**src/rtl/gcd_engine.sv**
```systemverilog
// gcd_engine
//   Sequential greatest-common-divisor engine using a subtract-and-compare
//   datapath and a three-state controller (IDLE, CMP, DONE) with a
//   start/done handshake.
//
//   Optional build macro: GCD_ITER_CNT_EN
//     When defined, the engine exposes iter_count, a saturating count of the
//     subtractions performed by the most recent operation.
//
// Ports
//   clk        in   1      rising-edge clock
//   reset      in   1      synchronous, active-high reset
//   start      in   1      request, sampled only in IDLE
//   a_in       in   WIDTH  operand A, captured on the start-accepting edge
//   b_in       in   WIDTH  operand B, captured on the start-accepting edge
//   busy       out  1      high while computing (CMP)
//   done       out  1      one-cycle completion pulse (DONE)
//   result     out  WIDTH  last GCD, held until the next completion
//   iter_count out  WIDTH  subtraction count (GCD_ITER_CNT_EN only)
module gcd_engine #(
    parameter int WIDTH = 8
) (
    input  logic             clk,
    input  logic             reset,
    input  logic             start,
    input  logic [WIDTH-1:0] a_in,
    input  logic [WIDTH-1:0] b_in,
    output logic             busy,
    output logic             done,
    output logic [WIDTH-1:0] result
`ifdef GCD_ITER_CNT_EN
    ,
    output logic [WIDTH-1:0] iter_count
`endif
);

    typedef enum logic [1:0] {
        S_IDLE = 2'd0,
        S_CMP  = 2'd1,
        S_DONE = 2'd2
    } state_t;

    localparam logic [WIDTH-1:0] ZERO = '0;

    state_t           state_q, state_d;
    logic [WIDTH-1:0] ra_q, ra_d;
    logic [WIDTH-1:0] rb_q, rb_d;
    logic [WIDTH-1:0] result_q, result_d;
    logic             busy_q, busy_d;
    logic             done_q, done_d;
    logic             terminal;
    logic             subtract;

    // Equal registers or a zero register end the loop; OR-ing the two then
    // gives the shared value or the nonzero one (and 0 for gcd(0,0)).
    assign terminal = (ra_q == rb_q) || (ra_q == ZERO) || (rb_q == ZERO);
    assign subtract = (state_q == S_CMP) && !terminal;

    always_comb begin
        state_d  = state_q;
        ra_d     = ra_q;
        rb_d     = rb_q;
        result_d = result_q;
        unique case (state_q)
            S_IDLE: begin
                if (start) begin
                    ra_d    = a_in;
                    rb_d    = b_in;
                    state_d = S_CMP;
                end
            end
            S_CMP: begin
                if (terminal) begin
                    result_d = ra_q | rb_q;
                    state_d  = S_DONE;
                end else if (ra_q > rb_q) begin
                    // Larger register is always the minuend, so no borrow.
                    ra_d = ra_q - rb_q;
                end else begin
                    rb_d = rb_q - ra_q;
                end
            end
            S_DONE: begin
                state_d = S_IDLE;
            end
            default: begin
                state_d = S_IDLE;
            end
        endcase
        // Status outputs are registered copies of the next state.
        busy_d = (state_d == S_CMP);
        done_d = (state_d == S_DONE);
    end

    always_ff @(posedge clk) begin
        if (reset) begin
            state_q  <= S_IDLE;
            ra_q     <= '0;
            rb_q     <= '0;
            result_q <= '0;
            busy_q   <= 1'b0;
            done_q   <= 1'b0;
        end else begin
            state_q  <= state_d;
            ra_q     <= ra_d;
            rb_q     <= rb_d;
            result_q <= result_d;
            busy_q   <= busy_d;
            done_q   <= done_d;
        end
    end

    assign busy   = busy_q;
    assign done   = done_q;
    assign result = result_q;

`ifdef GCD_ITER_CNT_EN
    localparam logic [WIDTH-1:0] ONE = {{(WIDTH-1){1'b0}}, 1'b1};

    logic [WIDTH-1:0] iter_count_q, iter_count_d;

    // Cleared when an operation is accepted, saturating increment per
    // subtraction, otherwise held so the final count stays readable.
    always_comb begin
        iter_count_d = iter_count_q;
        if (state_q == S_IDLE && start) begin
            iter_count_d = '0;
        end else if (subtract && iter_count_q != '1) begin
            iter_count_d = iter_count_q + ONE;
        end
    end

    always_ff @(posedge clk) begin
        if (reset) begin
            iter_count_q <= '0;
        end else begin
            iter_count_q <= iter_count_d;
        end
    end

    assign iter_count = iter_count_q;
`else
    // No subtraction counter in this build; subtract only steers the datapath.
    logic unused_subtract;
    assign unused_subtract = subtract;
`endif

endmodule

```
**config.mk**
```make
export PLATFORM = ihp-sg13g2
export DESIGN_NAME = gcd_engine
export DESIGN_NICKNAME = d
export VERILOG_FILES = /design/src/rtl/gcd_engine.sv
export SDC_FILE = /design/constraint.sdc
export NUM_CORES = 1
export LEC_CHECK = 0
export ABC_CLOCK_PERIOD_IN_PS = 1700
export BUFFER_PORTS_ARGS = -buffer_cell sg13g2_buf_2
export CAP_MARGIN = 20
export CORE_MARGIN = 20
export CORE_UTILIZATION = 59
export CTS_CLUSTER_DIAMETER = 40
export CTS_CLUSTER_SIZE = 8
export DETAILED_ROUTE_END_ITERATION = 10
export GPL_TIMING_DRIVEN = 0
export PLACE_DENSITY = 0.84
export SYNTH_ARGS = -nofsm -noshare
export SYNTH_HDL_FRONTEND = slang
export SYNTH_SLANG_ARGS = --single-unit
```
**constraint.sdc**
```tcl
create_clock -name clk -period 1.7 [get_ports clk]
set_input_delay 0.085 -clock clk [delete_from_list [all_inputs] [get_ports clk]]
set_output_delay 0.085 -clock clk [all_outputs]
set_load 0.05 [all_outputs]
```
==> metrics, run 1 <==
status=finished with violations; failing checks=negative setup slack; HPWL after DPL=6850 µm; vias in the first global route=2301; max-fanout violation count=0; LEAKAGE=107 nW; antenna-violating nets left=0; CP cell instances=buf_16, xnor2_1, nand4_1, buf_2, o21ai_1, a221oi_1, nor4_2, buf_2, buf_2, nand3b_1, nor2b_1; VDD IR max=0.0127 V; Worst Path Required=1.78 ns; IO Pins=29; setup ws final=-0.0403 ns; Buf+Inv Stages, Crit Path=4; root buf cell=buf_4; Most Frequent Cell on Critical Path=buf_2; Hold Buf Count CTS=0; synthesized cell area=3940 µm²; DRC violations left=0; TritonCTS clock tree=done; dpl ws=-0.597 ns; Clock Skew=0.0142 ns; Setup crit start kind=flop; Final setup viols=5; clock network fraction of total power=0.050; # fillers=228; TAP cells=0; die area=14800 µm²; Metal4 WL=1080 µm; cell count after synthesis=292; area leader, netlist=dfrbpq_1; first-pass GRT wire length=14400 µm; global-route usage over all layers=0.0872; NetSw=2.09 mW; crit-path max cell delay=0.23 ns; switching share of power=0.417; gpl congestion=0.472; combinational fraction of design power=0.684; sequential cell area fraction in the yosys report=0.324; Seq pwr share=0.266; diode count=0; period utilization=1.02; Internal Power=2.92 mW; slew margin rel.=0.812; WP data arrival=1.82 ns; Max Slew Vio Count=0; WL Metal2=4940 µm; DR iter-0 viols=217; total grt overflow=0; CTS clk-pin slew, worst paths=0.06 ns; Distinct cells, synth=33; RSZ-0062 raised after global routing=yes; core area=6130 µm²; yosys warns=1; Synth area leaders=dfrbpq_1 (32%), o21ai_1 (6.0%), nor2_1 (5.5%); pwr/cell area=989 nW/µm²; drt via density=6.45; Die W=122 µm; Initial DRT Pass Iterations=4; CTS Buffer Depth=2; worst-skew pair later-pin latency=0.21 ns; Worst path slowest cell=dfrbpq_2; crit-path leading delay family=simple AND/OR/NAND/NOR gates; WL/cell=24.9 µm; type of the tightest min-delay check=input port to flop; vias post-DR=2601; Synth top area share=0.324; DR top layer=Metal5; area grow syn2layout=28.8%; Nets=422; Synth Area per Inst=13.5 µm²; flops & latches, synth=26; fin crit period=1.74 ns; Initial Util=0.642; Fmax=575 MHz; port bufs=28; most frequent cells in the layout=buf_1 (47), buf_2 (39), nor2_1 (28), o21ai_1 (26), tiehi (26); largest net degree at the start of global routing=9; H-tree Lvls=2; total power=5.02 mW; antenna violations before repair=0; crit path capture type=flop; Hold Fails Final Rpt=0; worst-path maximum fanout=8; layout cell share with drive strength beyond 1=0.194; Max-Cap Viols=0; Sink Count=26; Die Y=122 µm; cts bufs inserted=5; critical path class=flop to flop; Cell Rows=20; most common cell after layout, fill and taps aside=buf_1; Metal3 wire len=3890 µm; worst slew pin tran=0.472 ns; Routed WL=10100 µm
==> through the flow <==
stage                      util  cell area, µm²  hold slack [ns]  setup TNS, ns  instances
after floorplan               -            4120            0.144              0        317
after global placement    0.713            4370            0.237          -1.98        345
after detailed placement  0.736            4510            0.239          -7.46        364
after CTS                 0.784            4810           0.0312              0        391
after global routing      0.827            5070           0.0253          -1.74        403
final                     0.827            5070           0.0372         -0.106        403
==> final cells by class <==
type,count,area [µm²],area share
buffer,13,125,0.0247
inverter,8,43.5,0.00859
sequential,26,1280,0.253
multi-input combinational,235,2380,0.470
tie,26,189,0.0372
clock buffer,5,72.6,0.0143
timing repair buffer,88,962,0.190
clock inverter,2,10.9,0.00215
==> synthesized netlist by cell type, drive strengths merged <==
cell type   n
nand3       8
nor4        7
xor2        7
or4         2
a21oi      21
nor2b      16
and3        3
o21ai      26
dfrbpq     26
nand2b     20
tiehi       1
a22oi       6
nand3b      3
nand4       2
buf        22
a221oi      9
inv         8
nor2       30
xnor2      10
nor3       22
or2         3
a21o        7
and4        1
and2        7
mux2        5
nand2      20
==> timing repair <==
action / 4_1_cts / 5_1_grt
setup buffers: 22 / 20
resized for setup: 20 / 40
gates cloned: 0 / 0
pin swaps: 13 / 21
setup endpoints to repair: 25 / 24
==> flip-flops by register name, indices dropped and copies added (netlist names) <==
| register | cells |
|---|---|
| state_q | 1 |
| busy | 1 |
| result | 8 |
| rb_q | 8 |
| ra_q | 8 |
==> power by group through the flow <==
stage / Clock (mW) / Combinational (mW) / Sequential (mW)
2_1_floorplan: 0 / 1.88 / 1.45
4_1_cts: 0.259 / 2.96 / 1.29
5_1_grt: 0.285 / 3.67 / 1.35
3_3_place_gp: 0 / 2.56 / 1.29
3_5_place_dp: 0 / 2.67 / 1.30
6_report: 0.252 / 3.43 / 1.33
==> logic make-up after synthesis <==
logic type                synth area share
other                              0.00184
muxes                               0.0235
xor gates and xnor gates            0.0627
AOI/OAI and AO/OA                    0.181
buffers and inverters               0.0802
DFF                                  0.324
and+or+nand+nor                      0.328
==> path summary, 6_finish.rpt <==
check	from	to	slack, ns	cells after the start
max	ra_q[5]	rb_q[7]	-0.04	11
min	reset	result[0]	0.04	2
max reg2reg	ra_q[5]	rb_q[7]	-0.04	11
min reg2reg	result[6]	result[6]	0.32	2
==> metal layers <==
layer | vias up | global-route usage
Metal5 | - | 0
Metal4 | 15 | 0
Metal3 | 203 | 0.131
Metal2 | 1153 | 0.230
Metal1 | 1230 | -
Note: power is estimated with default switching activity, not from simulation.
==> run 2, diff against run 1 <==
--- a/config.mk
+++ b/config.mk
@@ -11,10 +11,10 @@
 export CORE_MARGIN = 20
 export CORE_UTILIZATION = 59
 export CTS_CLUSTER_DIAMETER = 40
-export CTS_CLUSTER_SIZE = 8
+export CTS_CLUSTER_SIZE = 5
 export DETAILED_ROUTE_END_ITERATION = 10
 export GPL_TIMING_DRIVEN = 0
-export PLACE_DENSITY = 0.84
+export PLACE_DENSITY = 0.82
 export SYNTH_ARGS = -nofsm -noshare
 export SYNTH_HDL_FRONTEND = slang
 export SYNTH_SLANG_ARGS = --single-unit
==> metrics, run 2 (same netlist as run 1, synthesis figures left out) <==
CTS Buffer Depth=2 (unchanged); clock network fraction of total power=0.054 (+0.004); port bufs=28 (unchanged); period utilization=0.976 (-0.0472); area grow syn2layout=26.7%; Setup crit start kind=flop; Sink Count=26 (unchanged); CTS clk-pin slew, worst paths=0.06 ns (about the same); Initial DRT Pass Iterations=4 (unchanged); worst-skew pair later-pin latency=0.21 ns (about the same); antenna violations before repair=0 (unchanged); drt via density=6.25 (-3.2%); Seq pwr share=0.273 (+0.007); TAP cells=0 (unchanged); DR iter-0 viols=245 (+13%); first-pass GRT wire length=14300 µm (-0.25%); register area=1290 µm² (+0.42%); Cell Rows=20 (unchanged); IO Pins=29 (unchanged); TritonCTS clock tree=done; Final Instance Area=4990 µm² (-1.6%); slew margin rel.=0.880 (+0.0684); # fillers=266 (+17%); VDD IR max=0.0132 V (+4.2%); vias in the first global route=2341 (+1.7%); Inst Count DP=364 (unchanged); layout cell share with drive strength beyond 1=0.202 (+0.00845); vias post-DR=2505 (-3.7%); max-fanout violation count=0 (unchanged); core area=6130 µm² (unchanged); switching share of power=0.420 (+0.00259); RSZ-0062 raised after global routing=yes; Hold Buf Count CTS=0 (unchanged); total grt overflow=0 (unchanged); fin crit period=1.66 ns (-0.0803 ns); status=finished clean; worst slew pin tran=0.300 ns (-0.172 ns); WP data arrival=1.74 ns (-0.08 ns); H-tree Lvls=2 (unchanged); die area=14800 µm² (unchanged); Nets=420 (-0.47%); most common cell after layout, fill and taps aside=buf_1; Final setup viols=0 (-5); Initial Util=0.642 (unchanged); Clock Skew=0.0100 ns (-0.00417 ns); Die Y=122 µm (unchanged); LEAKAGE=104 nW (-3.4%); Hold Fails Final Rpt=0 (unchanged); type of the tightest min-delay check=input port to flop; cts bufs inserted=5 (unchanged); gpl congestion=0.481 (+1.9%); final non-filler cell total=401 (-0.50%); NetSw=2.04 mW (-2.6%); combinational fraction of design power=0.674 (-0.010); area of the multi-input gates=2370 µm² (-0.46%); root buf cell=buf_4; placed cell area=4510 µm² (unchanged); Fmax=602 MHz (+4.8%); crit path capture type=flop; Routed WL=9700 µm (-3.5%); worst-path maximum fanout=8 (unchanged); Internal Power=2.82 mW (-3.6%); Die W=122 µm (unchanged); Max Slew Vio Count=0 (unchanged); Worst Path Required=1.78 ns (about the same); Max-Cap Viols=0 (unchanged); WL/cell=24.2 µm (-3.1%); HPWL after DPL=7180 µm (+4.7%); critical path class=flop to flop; largest net degree at the start of global routing=9 (unchanged); diode count=0 (unchanged); antenna-violating nets left=0 (unchanged); pwr/cell area=974 nW/µm² (-1.6%); DRC violations left=0 (unchanged); most frequent cells in the layout=buf_1 (44), buf_2 (41), nor2_1 (30), o21ai_1 (26), tiehi (26); global-route usage over all layers=0.0876 (+0.000354)
-- run 2: changes by cell type in the layout (fill, tap and decap cells not counted), moves of 3 or more --
cell / change
buf_1: -3
buf_4: +3
buf_8: -3
dfrbpq_1: -3
dfrbpq_2: +3
-- run 2: worst paths after layout --
check | startpoint | end | slack, ns | cells past startpoint
worst min register to register | result[7] | result[7] | 0.32 | 2
worst max-delay path | ra_q[3] | rb_q[4] | 0.04 | 11
worst max register to register | ra_q[3] | rb_q[4] | 0.04 | 11
worst min-delay path | reset | result[0] | 0.04 | 2
-- run 2: cell type report --
| type | count | area share |
|---|---|---|
| plain buffers | 16 | 0.0327 |
| clock buffers | 5 | 0.0146 |
| clock inverters | 2 | 0.00218 |
| inverters | 8 | 0.00873 |
| multi-input cells | 235 | 0.475 |
| flip-flops and latches | 26 | 0.259 |
| tie cells | 26 | 0.0378 |
| repair buffers | 83 | 0.170 |
-- run 2: power groups by stage --
stage	Sequential [mW]	Combinational, mW	Clock, mW
detailed placement	1.30	2.70	0
global placement	1.29	2.56	0
finish	1.32	3.27	0.260
global route	1.34	3.50	0.293
CTS	1.29	2.98	0.264
floorplan	1.45	1.88	0
-- run 2: critical path: stages, from the launching register on --
cell and delay [ns]:
dfrbpq_2 0.20, buf_8 0.09, xor2_1 0.13, buf_1 0.10, or4_1 0.26, o21ai_1 0.12, a221oi_1 0.10, nor4_2 0.15
buf_2 0.16, buf_16 0.09, nand3_1 0.07, a21oi_1 0.07
-- run 2: per-layer routing --
layer	vias up	global-route usage	wire length, µm	share of wire
Metal5	-	0	40	0.0041
Metal3	137	0.132	3970	0.41
Metal4	5	0.00131	790	0.081
Metal2	1138	0.229	4900	0.51
Metal1	1225	-	-	-
-- run 2: timing repair --
action | 4_1_cts | 5_1_grt
pin swaps | 15 | 16
setup buffers | 19 | 17
gates resized for setup | 28 | 25
endpoints found under the setup margin | 25 | 24
-- run 2: per-stage QoR --
| step | utilization | power (mW) | hold slack, ns | worst slack, ns | setup TNS [ns] |
|---|---|---|---|---|---|
| 6_report | 0.813 | 4.86 | 0.0409 | 0.0400 | 0 |
| 5_1_grt | 0.813 | 5.13 | 0.0349 | -0.0475 | -0.379 |
| 4_1_cts | 0.786 | 4.54 | 0.0317 | 0.00170 | 0 |
| 3_5_place_dp | 0.736 | 4.01 | 0.246 | -0.610 | -7.28 |
| 3_3_place_gp | 0.713 | 3.86 | 0.236 | -0.195 | -2.12 |
| 2_1_floorplan | - | 3.33 | 0.144 | 0.190 | 0 |
==> run 3, diff against run 2 <==
--- a/config.mk
+++ b/config.mk
@@ -15,6 +15,7 @@
 export DETAILED_ROUTE_END_ITERATION = 10
 export GPL_TIMING_DRIVEN = 0
 export PLACE_DENSITY = 0.82
+export RECOVER_POWER = 50
 export SYNTH_ARGS = -nofsm -noshare
 export SYNTH_HDL_FRONTEND = slang
 export SYNTH_SLANG_ARGS = --single-unit
==> metrics, run 3 (same netlist as run 1, synthesis figures left out) <==
WL/cell=24.1 µm (-0.23%); max-fanout violation count=0 (unchanged); LEAKAGE=103 nW (-0.44%); largest net degree at the start of global routing=9 (unchanged); Initial Util=0.642 (unchanged); DR iter-0 viols=293 (+20%); total power=4.83 mW (-0.56%); first-pass GRT wire length=14300 µm (unchanged); antenna violations before repair=0 (unchanged); Clock Skew=0.0114 ns (+0.00139 ns); Hold Crit Start=reset; worst reg-to-reg setup slack=0.04 ns (about the same); Die Y=122 µm (unchanged); placed cell area=4510 µm² (unchanged); Max-Cap Viols=0 (unchanged); Die W=122 µm (unchanged); area grow syn2layout=26.2%; WL Metal2=4920 µm (+0.43%); fin crit period=1.66 ns (-0.00212 ns); Hold Slack=0.0410 ns (+0.000139 ns); HPWL after DPL=7180 µm (unchanged); H-tree Lvls=2 (unchanged); Nets=420 (unchanged); Metal4 WL=771 µm (-2.4%); cts bufs inserted=5 (unchanged); Max Slew Vio Count=0 (unchanged); dpl ws=-0.610 ns (unchanged); worst slew pin tran=0.317 ns (+0.0167 ns); Worst R2R Start=ra_q[3]; global-route usage over all layers=0.0876 (unchanged); Cell Rows=20 (unchanged); crit path capture type=flop; Fmax=603 MHz (+0.13%); setup ws final=0.0421 ns (+0.00212 ns); layout cell share with drive strength beyond 1=0.177 (-0.0249); Final Instance Area=4970 µm² (-0.36%); CTS Buffer Depth=2 (unchanged); vias in the first global route=2341 (unchanged); Setup crit start kind=flop; IO Pins=29 (unchanged); CTS clk-pin slew, worst paths=0.06 ns (about the same); Hold Crit Endpoint=result[0]; worst-skew pair later-pin latency=0.21 ns (about the same); root buf cell=buf_4; drt via density=6.22 (-0.36%); diode count=0 (unchanged); Initial DRT Pass Iterations=4 (unchanged); die area=14800 µm² (unchanged); length in cells of the worst reg-to-reg path=11 (unchanged); pwr/cell area=972 nW/µm² (-0.19%); Sink Count=26 (unchanged); Routed WL=9670 µm (-0.23%); Reg-to-Reg End=rb_q[4]; status=finished clean; critical path class=flop to flop; period utilization=0.975 (-0.00125); DRC violations left=0 (unchanged); port bufs=28 (unchanged); most common cell after layout, fill and taps aside=buf_1; Hold Fails Final Rpt=0 (unchanged); Worst Path Required=1.78 ns (about the same); post-layout util=0.810 (-0.00296); core area=6130 µm² (unchanged); antenna-violating nets left=0 (unchanged); RSZ-0062 raised after global routing=yes; vias post-DR=2496 (-0.36%); Min-Delay Path Depth=2 (unchanged); gpl congestion=0.481 (unchanged); TAP cells=0 (unchanged); VDD IR max=0.0132 V (-0.68%); Metal3 wire len=3970 µm (+0.13%); slew margin rel.=0.874 (-0.00664); TritonCTS clock tree=done; most frequent cells in the layout=buf_1 (54), buf_2 (31), nor2_1 (30), o21ai_1 (26), tiehi (26); type of the tightest min-delay check=input port to flop; WP data arrival=1.74 ns (about the same); worst-path maximum fanout=8 (unchanged); Final setup viols=0 (unchanged); total grt overflow=0 (unchanged)
## run 3: cell count changes in the layout (fill, tap and decap cells not counted)
cell	previous run	this run
buf_2	41	31
buf_1	44	54
## run 3: how the worst max path moves through the flow
stage                 start       to  slack [ns]  cells after the start
floorplan           rb_q[0]  rb_q[4]        0.19                      8
global placement    rb_q[0]  rb_q[4]       -0.19                      8
detailed placement  rb_q[5]  rb_q[4]       -0.61                     11
CTS                 rb_q[7]  rb_q[3]       0.002                     12
global route        rb_q[5]  rb_q[3]       -0.05                     12
finish              ra_q[3]  rb_q[4]        0.04                     11
## run 3: power by group
group	switching [mW]	internal, mW	total, mW
combinational	1.76	1.49	3.24
clock	0.149	0.113	0.262
sequential	0.129	1.19	1.32
## run 3: what timing repair did
| item | in CTS | in global routing |
|---|---|---|
| pin swaps | 15 | 16 |
| resized for setup | 28 | 25 |
| endpoints found under the setup margin | 25 | 24 |
| setup buffers | 19 | 17 |
| hold buffers | 0 | 0 |
## run 3: layout make-up
type	instances	area (µm²)
buffer	16	163
fill	274	1160
tie	26	189
multi-input combinational	235	2370
clock inverter	2	10.9
clock buffer	5	72.6
inverter	8	43.5
sequential	26	1290
timing repair buffer	83	829
## run 3: critical path: stages, from the launching register on
cell      delay (ns)
dfrbpq_2        0.20
buf_8           0.09
xor2_1          0.13
buf_1           0.10
or4_1           0.26
o21ai_1         0.11
a221oi_1        0.10
nor4_2          0.15
buf_2           0.16
buf_16          0.09
nand3_1         0.07
a21oi_1         0.07
## run 3: per-stage QoR
stage	cells	setup TNS, ns
floorplan	317	0
global placement	345	-2.12
detailed placement	364	-7.28
CTS	389	0
global route	401	-0.379
finish	401	0
## run 3: layer usage
| metal | share of wire | vias up | global-route usage |
|---|---|---|---|
| Metal1 | - | 1226 | - |
| Metal2 | 0.51 | 1122 | 0.229 |
| Metal3 | 0.41 | 146 | 0.132 |
| Metal4 | 0.080 | 2 | 0.00131 |
| Metal5 | 0.0011 | - | 0 |
